File: src/rtl/hazard_forward_pc.sv
// Hazard control for the 5-stage RV32 pipeline: EX operand forwarding,
// load-use stall/flush generation and the enable-gated fetch PC register.
//
// Ports:
//   clk, reset          rising-edge clock, synchronous active-high reset
//   rs1D, rs2D          decode-stage source registers (load-use check)
//   rs1E, rs2E          execute-stage source registers (forward select)
//   rdE, rdM, rdW       destination registers in E / M / W
//   memtoregE           E-stage instruction is a load
//   writesregM/W        M / W instruction writes its rd
//   pauseD              decode halt marker, freezes the PC
//   pcnext              next PC value
//   srcaE, srcbE        register-file operands held in E
//   aluoutM, resultW    forwarding sources from M and W
//   pc                  registered fetch PC
//   stallF, stallD      hold fetch / hold the F->D register
//   flushE              bubble the D->E register
//   forwardAE/BE        operand select codes (10 = M, 01 = W, 00 = reg)
//   srcaFwd, srcbFwd    forwarded operands
//   stall_count         load-use stall cycle counter, saturating
//                       (present only when STALL_COUNT_EN is defined)
//
// Optional feature macro: STALL_COUNT_EN
module hazard_forward_pc #(
    parameter int              XLEN     = 32,
    parameter logic [XLEN-1:0] PC_RESET = '0
) (
    input  logic            clk,
    input  logic            reset,
    input  logic [4:0]      rs1D,
    input  logic [4:0]      rs2D,
    input  logic [4:0]      rs1E,
    input  logic [4:0]      rs2E,
    input  logic [4:0]      rdE,
    input  logic [4:0]      rdM,
    input  logic [4:0]      rdW,
    input  logic            memtoregE,
    input  logic            writesregM,
    input  logic            writesregW,
    input  logic            pauseD,
    input  logic [XLEN-1:0] pcnext,
    input  logic [XLEN-1:0] srcaE,
    input  logic [XLEN-1:0] srcbE,
    input  logic [XLEN-1:0] aluoutM,
    input  logic [XLEN-1:0] resultW,
    output logic [XLEN-1:0] pc,
    output logic            stallF,
    output logic            stallD,
    output logic            flushE,
    output logic [1:0]      forwardAE,
    output logic [1:0]      forwardBE,
    output logic [XLEN-1:0] srcaFwd,
    output logic [XLEN-1:0] srcbFwd
`ifdef STALL_COUNT_EN
    ,
    output logic [31:0]     stall_count
`endif
);

    logic [XLEN-1:0] r_pc;
    logic            w_lwstall;

    // M outranks W so the youngest in-flight value is used; x0 never forwards.
    function automatic logic [1:0] fwd_sel(
        input logic [4:0] rs,
        input logic [4:0] rd_m,
        input logic       wr_m,
        input logic [4:0] rd_w,
        input logic       wr_w
    );
        if (wr_m && rd_m != 5'd0 && rd_m == rs)
            return 2'b10;
        else if (wr_w && rd_w != 5'd0 && rd_w == rs)
            return 2'b01;
        else
            return 2'b00;
    endfunction

    function automatic logic [XLEN-1:0] fwd_mux(
        input logic [1:0]      sel,
        input logic [XLEN-1:0] src,
        input logic [XLEN-1:0] m_val,
        input logic [XLEN-1:0] w_val
    );
        case (sel)
            2'b10:   return m_val;
            2'b01:   return w_val;
            default: return src;
        endcase
    endfunction

    assign forwardAE = fwd_sel(rs1E, rdM, writesregM, rdW, writesregW);
    assign forwardBE = fwd_sel(rs2E, rdM, writesregM, rdW, writesregW);

    assign srcaFwd = fwd_mux(forwardAE, srcaE, aluoutM, resultW);
    assign srcbFwd = fwd_mux(forwardBE, srcbE, aluoutM, resultW);

    // A load in E cannot feed D's operands until it reaches W,
    // so decode and fetch hold one cycle while E gets a bubble.
    assign w_lwstall = memtoregE && (rdE != 5'd0)
                       && ((rdE == rs1D) || (rdE == rs2D));

    assign stallF = w_lwstall;
    assign stallD = w_lwstall;
    assign flushE = w_lwstall;

    always_ff @(posedge clk) begin
        if (reset)
            r_pc <= PC_RESET;
        else if (!w_lwstall && !pauseD)
            r_pc <= pcnext;
    end

    assign pc = r_pc;

`ifdef STALL_COUNT_EN
    logic [31:0] r_stall_cnt;

    always_ff @(posedge clk) begin
        if (reset)
            r_stall_cnt <= '0;
        else if (w_lwstall && r_stall_cnt != 32'hFFFF_FFFF)
            r_stall_cnt <= r_stall_cnt + 32'd1;
    end

    assign stall_count = r_stall_cnt;
`endif

endmodule

File: config.mk
export PLATFORM = ihp-sg13g2
export DESIGN_NAME = hazard_forward_pc
export DESIGN_NICKNAME = d
export VERILOG_FILES = /design/src/rtl/hazard_forward_pc.sv
export SDC_FILE = /design/constraint.sdc
export NUM_CORES = 1
export LEC_CHECK = 0
export ABC_AREA = 1
export BUFFER_PORTS_ARGS = -buffer_cell sg13g2_buf_2
export CORE_UTILIZATION = 45
export DETAILED_ROUTE_END_ITERATION = 16
export GPL_TIMING_DRIVEN = 1
export PLACE_DENSITY = 0.94
export SLEW_MARGIN = 20
export SYNTH_ARGS = -nofsm -noshare
export SYNTH_HDL_FRONTEND = slang
export SYNTH_SLANG_ARGS = --single-unit
export TNS_END_PERCENT = 5
File: constraint.sdc
create_clock -name clk -period 3.1 [get_ports clk]
set_input_delay 0.465 -clock clk [delete_from_list [all_inputs] [get_ports clk]]
set_output_delay 0.465 -clock clk [all_outputs]
set_load 0.03 [all_outputs]
==> results.json, run 1 <==
{
  "final_layout_size_suffix_gt1_share_pct": 35.9,
  "path_class": "in -> out",
  "port_buffers": 303,
  "core_um2": 13300,
  "postCtsResizedCells": 0,
  "tapCellCount": 0,
  "drv_fanout": 0,
  "worst_pin_slew_ps": 229,
  "intPower_mw": 0.889,
  "cp-end-kind": "primary output",
  "first_pass_iters": 4,
  "vias": 4693,
  "cts_buffers": 9,
  "final_nets": 1119,
  "arrival_ps": 1900,
  "start_kind": "input port",
  "swShare_pct": 27.7,
  "yosysWarningCount": 1,
  "initial_core_util_pct": 47.0,
  "dpl-instance-area_um2": 9060,
  "ys_ff_latch": 32,
  "yosysSeqAreaShare_pct": 25.1,
  "grt_pass1_vias": 4531,
  "finalHoldViolCount": 0,
  "syn_area_per_cell_um2": 11.1,
  "critPathRequiredTime_ps": 2630,
  "setup_tns_ps": 0,
  "p_leak_nw": 309,
  "power_density_nw_per_um2": 134,
  "p_comb_share_pct": 34.9,
  "detail-route-antenna-nets": 0,
  "routed_wl_mm": 22.3,
  "p_seq_share_pct": 48.9,
  "clock_skew_ps": 0,
  "slew_headroom_pct": 90.9,
  "io_pins": 304,
  "drc": 0,
  "vias_per_cell": 5.12,
  "area_delta_synth_final_pct": 47.4,
  "drtIter0Drc": 300,
  "dp_hpwl_mm": 20.2,
  "post-route-period-util_pct": 76.2,
  "timing.final.max_slew_violations": 0,
  "cts_tree": "built",
  "synth.top_cell.area_share_pct": 25.1,
  "clockRootBuffer": "buf_4",
  "min_path_type": "reg -> reg",
  "cts.htree.levels": 3,
  "drv_cap": 0,
  "final_cell_area_um2": 9200,
  "clock_sinks": 32,
  "routedWlPerCell_um": 24.3,
  "grt_usage_pct": 12.6,
  "switching_power_mw": 0.341,
  "synthCells": 564,
  "finalSetupViolations": 0,
  "grt_max_degree": 9,
  "clk_pin_slew_ps": 40,
  "dieArea_um2": 23300,
  "die_h_um": 153,
  "fin_crit_ps": 2360,
  "overflow": 0,
  "synth.distinct_cells": 23,
  "clockPowerShare_pct": 16.2,
  "synth_top_area_cell": "dfrbpq_1",
  "die_w_um": 153,
  "holdBufCountCts": 0,
  "postCtsSetupBuffers": 0,
  "rsz0062_at_grt": "no",
  "status": "finished clean",
  "path_max_fanout": 8,
  "grt_pass1_wl_mm": 32.9,
  "fp-row-count": 30,
  "cts_buffer_depth": 2,
  "place.gp.congestion": 0.665,
  "syn_area_um2": 6240,
  "largest_register_ffs": 32,
  "max_freq_mhz": 423,
  "synth.area.top_cells": "dfrbpq_1 (25%), nand2_1 (23%), nand3_1 (19%)",
  "antenna_found_initial": 0,
  "insertion_delay_ps": 220,
  "antenna_cells": 0,
  "max-vdd-ir-drop_uv": 3370
}
==> cells by family after synthesis <==
logic type,count (synthesis),share of synthesized area [%]
flip-flops,32,25.1
AO/OA/AOI/OAI,2,0.291
buffers and inverters,79,11.6
other,1,0.116
XOR/XNOR,30,6.98
AND/OR/NAND/NOR,420,55.9
==> routing by layer <==
metal	track usage [%]	routed length, um
Metal2	32.4	11400
Metal3	19.1	9400
Metal4	0.489	1520
Metal5	0	16
==> synthesized netlist by cell type (all sizes together) <==
library cell	instances
nand2	206
or2	1
and2	2
xnor2	20
nor3	6
inv	39
nand4	1
dfrbpq	32
a21oi	2
xor2	10
nand3	130
tiehi	1
buf	40
nor2b	33
nor2	9
nand2b	32
==> worst paths after layout <==
check | slack, ps | from | depth (start not counted) | endpoint
hold / removal | 350 | pc[11] | 2 | pc[11]
setup / recovery | 740 | rdM[2] | 11 | srcaFwd[15]
setup reg to reg | 2570 | pc[13] | 2 | pc[13]
hold reg to reg | 350 | pc[11] | 2 | pc[11]
==> worst max-delay path: stages <==
cell	delay [ps]
buf_2	80
xnor2_1	110
nand2_1	60
nor3_1	110
and2_1	190
buf_1	190
buf_1	210
buf_1	200
nand2_1	80
nand3_1	60
buf_2	120
==> power by group through the flow <==
stage | registers (mW) | clock network [mW] | logic, mW
after global routing | 0.604 | 0.223 | 0.463
after global placement | 0.607 | 0 | 0.418
after CTS | 0.602 | 0.205 | 0.428
final | 0.602 | 0.199 | 0.430
after floorplan | 0.633 | 0 | 0.206
after detailed placement | 0.608 | 0 | 0.426
==> stage by stage <==
step / hold slack [ps] / cells / power [mW] / util (%) / setup slack [ps]
2_1_floorplan: 424 / 595 / 0.839 / - / 1280
3_3_place_gp: 337 / 907 / 1.02 / 68.3 / 811
3_5_place_dp: 337 / 907 / 1.03 / 68.3 / 781
4_1_cts: 352 / 916 / 1.23 / 69.2 / 778
5_1_grt: 364 / 916 / 1.29 / 69.2 / 601
6_report: 348 / 916 / 1.23 / 69.2 / 738
==> placed cells by master, fill, tap and decap left out <==
cell      instances
nand3_1         130
tiehi            32
inv_4             1
xor2_1           10
buf_4             9
nand2_2          10
nor3_2            3
nand2b_1         32
and2_1            2
or2_1             1
nand4_1           1
nor2_2            2
nor3_1            3
nand2_1         196
buf_1            48
nor2b_1          33
xnor2_1          20
dfrbpq_1         32
nor2_1            7
buf_2           304
inv_1            38
a21oi_1           2
==> layout make-up <==
class | count | area (um^2)
multi-input cells | 452 | 3940
tie cells | 32 | 232
fillers | 734 | 4090
repair buffers | 352 | 3110
inverters | 39 | 218
clock buffers | 9 | 131
flip-flops and latches | 32 | 1570
Note: power is estimated with default switching activity, not from simulation.
==> run 2: changes to the inputs <==
--- a/config.mk
+++ b/config.mk
@@ -7,10 +7,10 @@
 export LEC_CHECK = 0
 export ABC_AREA = 1
 export BUFFER_PORTS_ARGS = -buffer_cell sg13g2_buf_2
-export CORE_UTILIZATION = 45
+export CORE_UTILIZATION = 39
 export DETAILED_ROUTE_END_ITERATION = 16
 export GPL_TIMING_DRIVEN = 1
-export PLACE_DENSITY = 0.94
+export PLACE_DENSITY = 0.87
 export SLEW_MARGIN = 20
 export SYNTH_ARGS = -nofsm -noshare
 export SYNTH_HDL_FRONTEND = slang
==> constraint.sdc (replaced) <==
create_clock -name clk -period 2 [get_ports clk]
set_input_delay 0.3 -clock clk [delete_from_list [all_inputs] [get_ports clk]]
set_output_delay 0.3 -clock clk [all_outputs]
set_load 0.03 [all_outputs]
==> run 2 against run 1 <==
Compared with the run above: combinational power up 55%; register-to-register slack worse by 1100 ps; core utilization down 10 points; hold slack worse by 34 ps; critical endpoint is now srcbFwd[13].
==> results.json, run 2 (synthesis results as in run 1) <==
{
  "clk_pin_slew_ps": 40,
  "final_cell_area_um2": 9280,
  "dpl.cell_count": 916,
  "postCtsSetupBuffers": 0,
  "detailroute.wirelength.metal3_mm": 9.09,
  "rsz0062_at_grt": "no",
  "area_delta_synth_final_pct": 48.8,
  "cp-end-kind": "primary output",
  "path_max_fanout": 8,
  "dp_hpwl_mm": 19.7,
  "path_class": "in -> out",
  "grt_usage_pct": 11.1,
  "vias": 4701,
  "min_to": "pc[0]",
  "routed_wl_mm": 22.2,
  "drv_cap": 0,
  "final_layout_size_suffix_gt1_share_pct": 36.0,
  "fin_crit_ps": 1880,
  "worst_pin_slew_ps": 220,
  "cts_buffers": 9,
  "holdBufCountCts": 0,
  "place_ws_ps": 165,
  "first_pass_iters": 4,
  "wl_metal4_um": 965,
  "max-vdd-ir-drop_uv": 5520,
  "setup_tns_ps": 0,
  "clock_sinks": 32,
  "cts_buffer_depth": 2,
  "overflow": 0,
  "top_layer": "Metal5",
  "routedWlPerCell_um": 24.0,
  "hp-start": "reset",
  "fp-row-count": 33,
  "min_path_type": "in -> reg",
  "p_leak_nw": 444,
  "io_pins": 304,
  "slowest_stage": "buf_1",
  "drtIter0Drc": 238,
  "max_freq_mhz": 533,
  "initial_core_util_pct": 39.8,
  "status": "finished clean",
  "path_common_cell": "buf_1",
  "finalSetupViolations": 0,
  "final_cells": 925,
  "timing.final.max_slew_violations": 0,
  "arrival_ps": 1580,
  "largest_register_ffs": 32,
  "vias_per_cell": 5.08,
  "insertion_delay_ps": 220,
  "metal2_length_mm": 12.2,
  "dpl-instance-area_um2": 9150,
  "grt_pass1_vias": 4742,
  "fill_cells": 966,
  "antenna_found_initial": 0,
  "die_h_um": 161,
  "power_density_nw_per_um2": 206,
  "final_nets": 1128,
  "final_common_cell": "buf_2",
  "clockRootBuffer": "buf_4",
  "drc": 0,
  "post-route-period-util_pct": 93.9,
  "start_kind": "input port",
  "antenna_cells": 0,
  "cts_tree": "built",
  "r2r-end": "pc[3]",
  "final_cell_mix": "buf_2 (307), nand2_1 (196), nand3_1 (130)",
  "totalPowerFinal_mw": 1.91,
  "grt_pass1_wl_mm": 32.7,
  "rrSetupSlack_ps": 1480,
  "grt_max_degree": 9,
  "cp_slowest_stage_delay_ps": 180,
  "place.gp.congestion": 0.600,
  "clock_skew_ps": 0,
  "crit_chain": "buf_2 -> xor2_1 -> nor3_2 -> nand4_1 -> buf_1 -> buf_1 -> buf_1 -> nand3_1 -> nand3_1 -> buf_2",
  "postCtsResizedCells": 0,
  "reg2reg_depth": 2,
  "whs_path_depth": 4,
  "die_w_um": 161,
  "cts.htree.levels": 3,
  "drv_fanout": 0,
  "rr_startpoint": "pc[3]",
  "slew_headroom_pct": 91.2,
  "tapCellCount": 0,
  "detail-route-antenna-nets": 0,
  "port_buffers": 303,
  "core_um2": 15700,
  "setup_slack_ps": 123,
  "finalHoldViolCount": 0,
  "critPathRequiredTime_ps": 1700,
  "dieArea_um2": 26100
}
[run 2: changes by cell type in the layout (fill, tap and decap cells not counted), sizes merged]
cell,delta
buf,+9
[run 2: layout make-up]
class	count	area (um^2)	area share [%]
Inverter	39	218	2.35
Clock buffer	9	131	1.41
Multi-Input combinational cell	452	3940	42.5
Tie cell	32	232	2.50
Timing Repair Buffer	361	3190	34.4
Sequential cell	32	1570	16.9
[run 2: worst max path at each step]
stage / start / endpoint / slack, ps / depth (start not counted)
floorplan: rdM[1] / srcaFwd[22] / 510 / 10
global placement: rdM[1] / srcbFwd[14] / 240 / 11
detailed placement: rdW[2] / srcbFwd[13] / 170 / 10
CTS: rdW[2] / srcbFwd[13] / 160 / 10
global route: rdM[3] / srcbFwd[13] / 50 / 11
finish: rdW[2] / srcbFwd[13] / 120 / 10
[run 2: worst max-delay path, delay by kind of cell]
family | cells | cell delay, ps
buffers and inverters | 5 | 730
AND/OR/NAND/NOR | 4 | 420
XOR/XNOR | 1 | 110
[run 2: power breakdown]
part / switching, mW / internal [mW]
clock: 0.151 / 0.164
combinational: 0.370 / 0.298
sequential: 0.0136 / 0.918
total: 0.534 / 1.38
[run 2: layer usage]
metal	global-route usage (%)	vias up
Metal3	16.8	150
Metal1	-	2481
Metal5	0	-
Metal4	0.244	2
Metal2	28.8	2068
[run 2: metrics by stage]
| step | hold slack [ps] | util [%] |
|---|---|---|
| 2_1_floorplan | 424 | - |
| 3_3_place_gp | 337 | 58.3 |
| 3_5_place_dp | 339 | 58.3 |
| 4_1_cts | 312 | 59.2 |
| 5_1_grt | 322 | 59.2 |
| 6_report | 314 | 59.2 |
==> run 3: changes to the inputs <==
--- a/config.mk
+++ b/config.mk
@@ -5,9 +5,9 @@
 export SDC_FILE = /design/constraint.sdc
 export NUM_CORES = 1
 export LEC_CHECK = 0
-export ABC_AREA = 1
+export ABC_AREA = 0
 export BUFFER_PORTS_ARGS = -buffer_cell sg13g2_buf_2
-export CORE_UTILIZATION = 39
+export CORE_UTILIZATION = 43
 export DETAILED_ROUTE_END_ITERATION = 16
 export GPL_TIMING_DRIVEN = 1
 export PLACE_DENSITY = 0.87
==> run 3 against run 2 <==
Compared with the run above: synthesized cell count rose by 8.2%; fmax hardly changed; global-route usage is 0.36 points higher; non-clock buffer count up 31; critical path type unchanged; largest cell class unchanged; largest power group unchanged.
==> results.json, run 3 <==
{
  "grt_pass1_vias": 5592,
  "final_nets": 1185,
  "grt_max_degree": 9,
  "yosys_most_used_dff": "dfrbpq_1",
  "yosysSeqAreaShare_pct": 19.4,
  "first_pass_iters": 5,
  "final_cell_mix": "buf_2 (316), nand3_1 (192), nand2_1 (74)",
  "clock_sinks": 32,
  "vias": 5544,
  "drv_fanout": 0,
  "cts_buffer_depth": 2,
  "path_max_fanout": 8,
  "start_kind": "input port",
  "final_layout_size_suffix_gt1_share_pct": 40.7,
  "synthCells": 610,
  "die_w_um": 172,
  "syn_area_um2": 8080,
  "finalHoldViolCount": 0,
  "startpoint": "rdM[4]",
  "grt_pass1_wl_mm": 38.7,
  "synth.most_common_cell": "nand3_1",
  "cts_buffers": 9,
  "critPathRequiredTime_ps": 1700,
  "holdBufCountCts": 0,
  "initial_core_util_pct": 44.7,
  "postCtsSetupBuffers": 0,
  "cts_tree": "built",
  "worst_pin_slew_ps": 425,
  "port_buffers": 303,
  "synth.distinct_cells": 27,
  "fin_util_pct": 59.6,
  "clk_pin_slew_ps": 40,
  "syn_area_per_cell_um2": 13.3,
  "die_h_um": 172,
  "max-vdd-ir-drop_uv": 2920,
  "synth.area.top_cells": "nand3_1 (22%), dfrbpq_1 (19%), nand3b_1 (10%)",
  "routedWlPerCell_um": 26.6,
  "rrSetupSlack_ps": 1390,
  "cp_slowest_stage_delay_ps": 230,
  "drtIter0Drc": 294,
  "yosysWarningCount": 1,
  "min_path_type": "in -> reg",
  "yosys-top-cells-count": "nand3_1 (192), nand2_1 (74), nand3b_1 (64)",
  "area_delta_synth_final_pct": 33.4,
  "antenna_cells": 0,
  "ys_ff_latch": 32,
  "drv_cap": 0,
  "setup_tns_ps": 0,
  "io_pins": 304,
  "final_common_cell": "buf_2",
  "cp-end-kind": "primary output",
  "status": "finished clean",
  "timing.final.max_slew_violations": 0,
  "vias_per_cell": 5.65,
  "power_density_nw_per_um2": 188,
  "place.gp.congestion": 0.627,
  "r2r-end": "pc[28]",
  "crit_chain": "buf_2 -> or2_1 -> a221oi_1 -> nand2_1 -> buf_4 -> buf_1 -> nand3_1 -> nand3_1 -> buf_2",
  "drc": 0,
  "synth.top_cell.area_share_pct": 21.5,
  "clockRootBuffer": "buf_4",
  "clock_skew_ps": 0,
  "cp-endpoint": "srcbFwd[10]",
  "largest_register_ffs": 32,
  "detail-route-antenna-nets": 0,
  "dp_hpwl_mm": 22.8,
  "reg2reg_depth": 3,
  "tapCellCount": 0,
  "overflow": 0,
  "slowest_stage": "a221oi_1",
  "synth_top_area_cell": "nand3_1",
  "max_freq_mhz": 533,
  "fin_crit_ps": 1880,
  "antenna_found_initial": 0,
  "cts.htree.levels": 3,
  "core_um2": 18100,
  "slew_headroom_pct": 83.1,
  "grt_usage_pct": 11.4,
  "post-route-period-util_pct": 93.8,
  "postCtsResizedCells": 0,
  "dieArea_um2": 29600,
  "path_class": "in -> out",
  "insertion_delay_ps": 220,
  "routed_wl_mm": 26.1,
  "arrival_ps": 1580,
  "rr_startpoint": "pc[28]",
  "fp-row-count": 35,
  "p_leak_nw": 525,
  "rsz0062_at_grt": "no",
  "finalSetupViolations": 0
}
## run 3: layout make-up
| cell class | instances | area [um^2] |
|---|---|---|
| clock buffer | 9 | 131 |
| inverter | 9 | 68.9 |
| timing repair buffer | 392 | 3510 |
| tie | 32 | 232 |
| fill | 1025 | 7310 |
| sequential | 32 | 1570 |
| multi-input combinational | 508 | 5280 |
## run 3: worst min-delay path by stage
stage,slack [ps],start,to,cells after the start
after floorplan,400,pc[2],pc[2],2
after global placement,320,pc[22],pc[22],2
after detailed placement,330,pc[22],pc[22],2
after CTS,310,pauseD,pc[21],3
after global routing,320,pauseD,pc[21],3
final,320,pauseD,pc[21],3
## run 3: kinds of logic after synthesis
group,share of synthesized area [%]
compound gates,1.23
xor+xnor,4.67
buf+inv,15.2
flops,19.4
mux,7.18
other cells,0.0898
simple gates,52.2
## run 3: stage by stage
stage	total power [mW]	area, um^2	hold WS, ps	instances	worst slack (ps)
detailed placement	1.71	10700	330	973	167
floorplan	1.40	8310	397	641	475
finish	2.03	10800	323	982	123
global placement	1.70	10700	320	973	210
CTS	2.04	10800	313	982	159
global route	2.12	10800	316	982	35.7
## run 3: routing by layer
layer	GRT usage, %	wire length [um]	share of wire, %
Metal4	0.567	1630	6.2
Metal2	29.6	13600	52
Metal5	0	9	0.034
Metal3	17.0	10900	42
## run 3: report_power, final
group / total, mW / internal, mW / switching (mW)
clock: 0.322 / 0.164 / 0.157
sequential: 0.965 / 0.936 / 0.0290
combinational: 0.745 / 0.324 / 0.421
## run 3: critical path: cells and delay by family
family          cells  cell delay (ps)
compound gates      1              230
buf+inv             4              520
simple gates        4              530
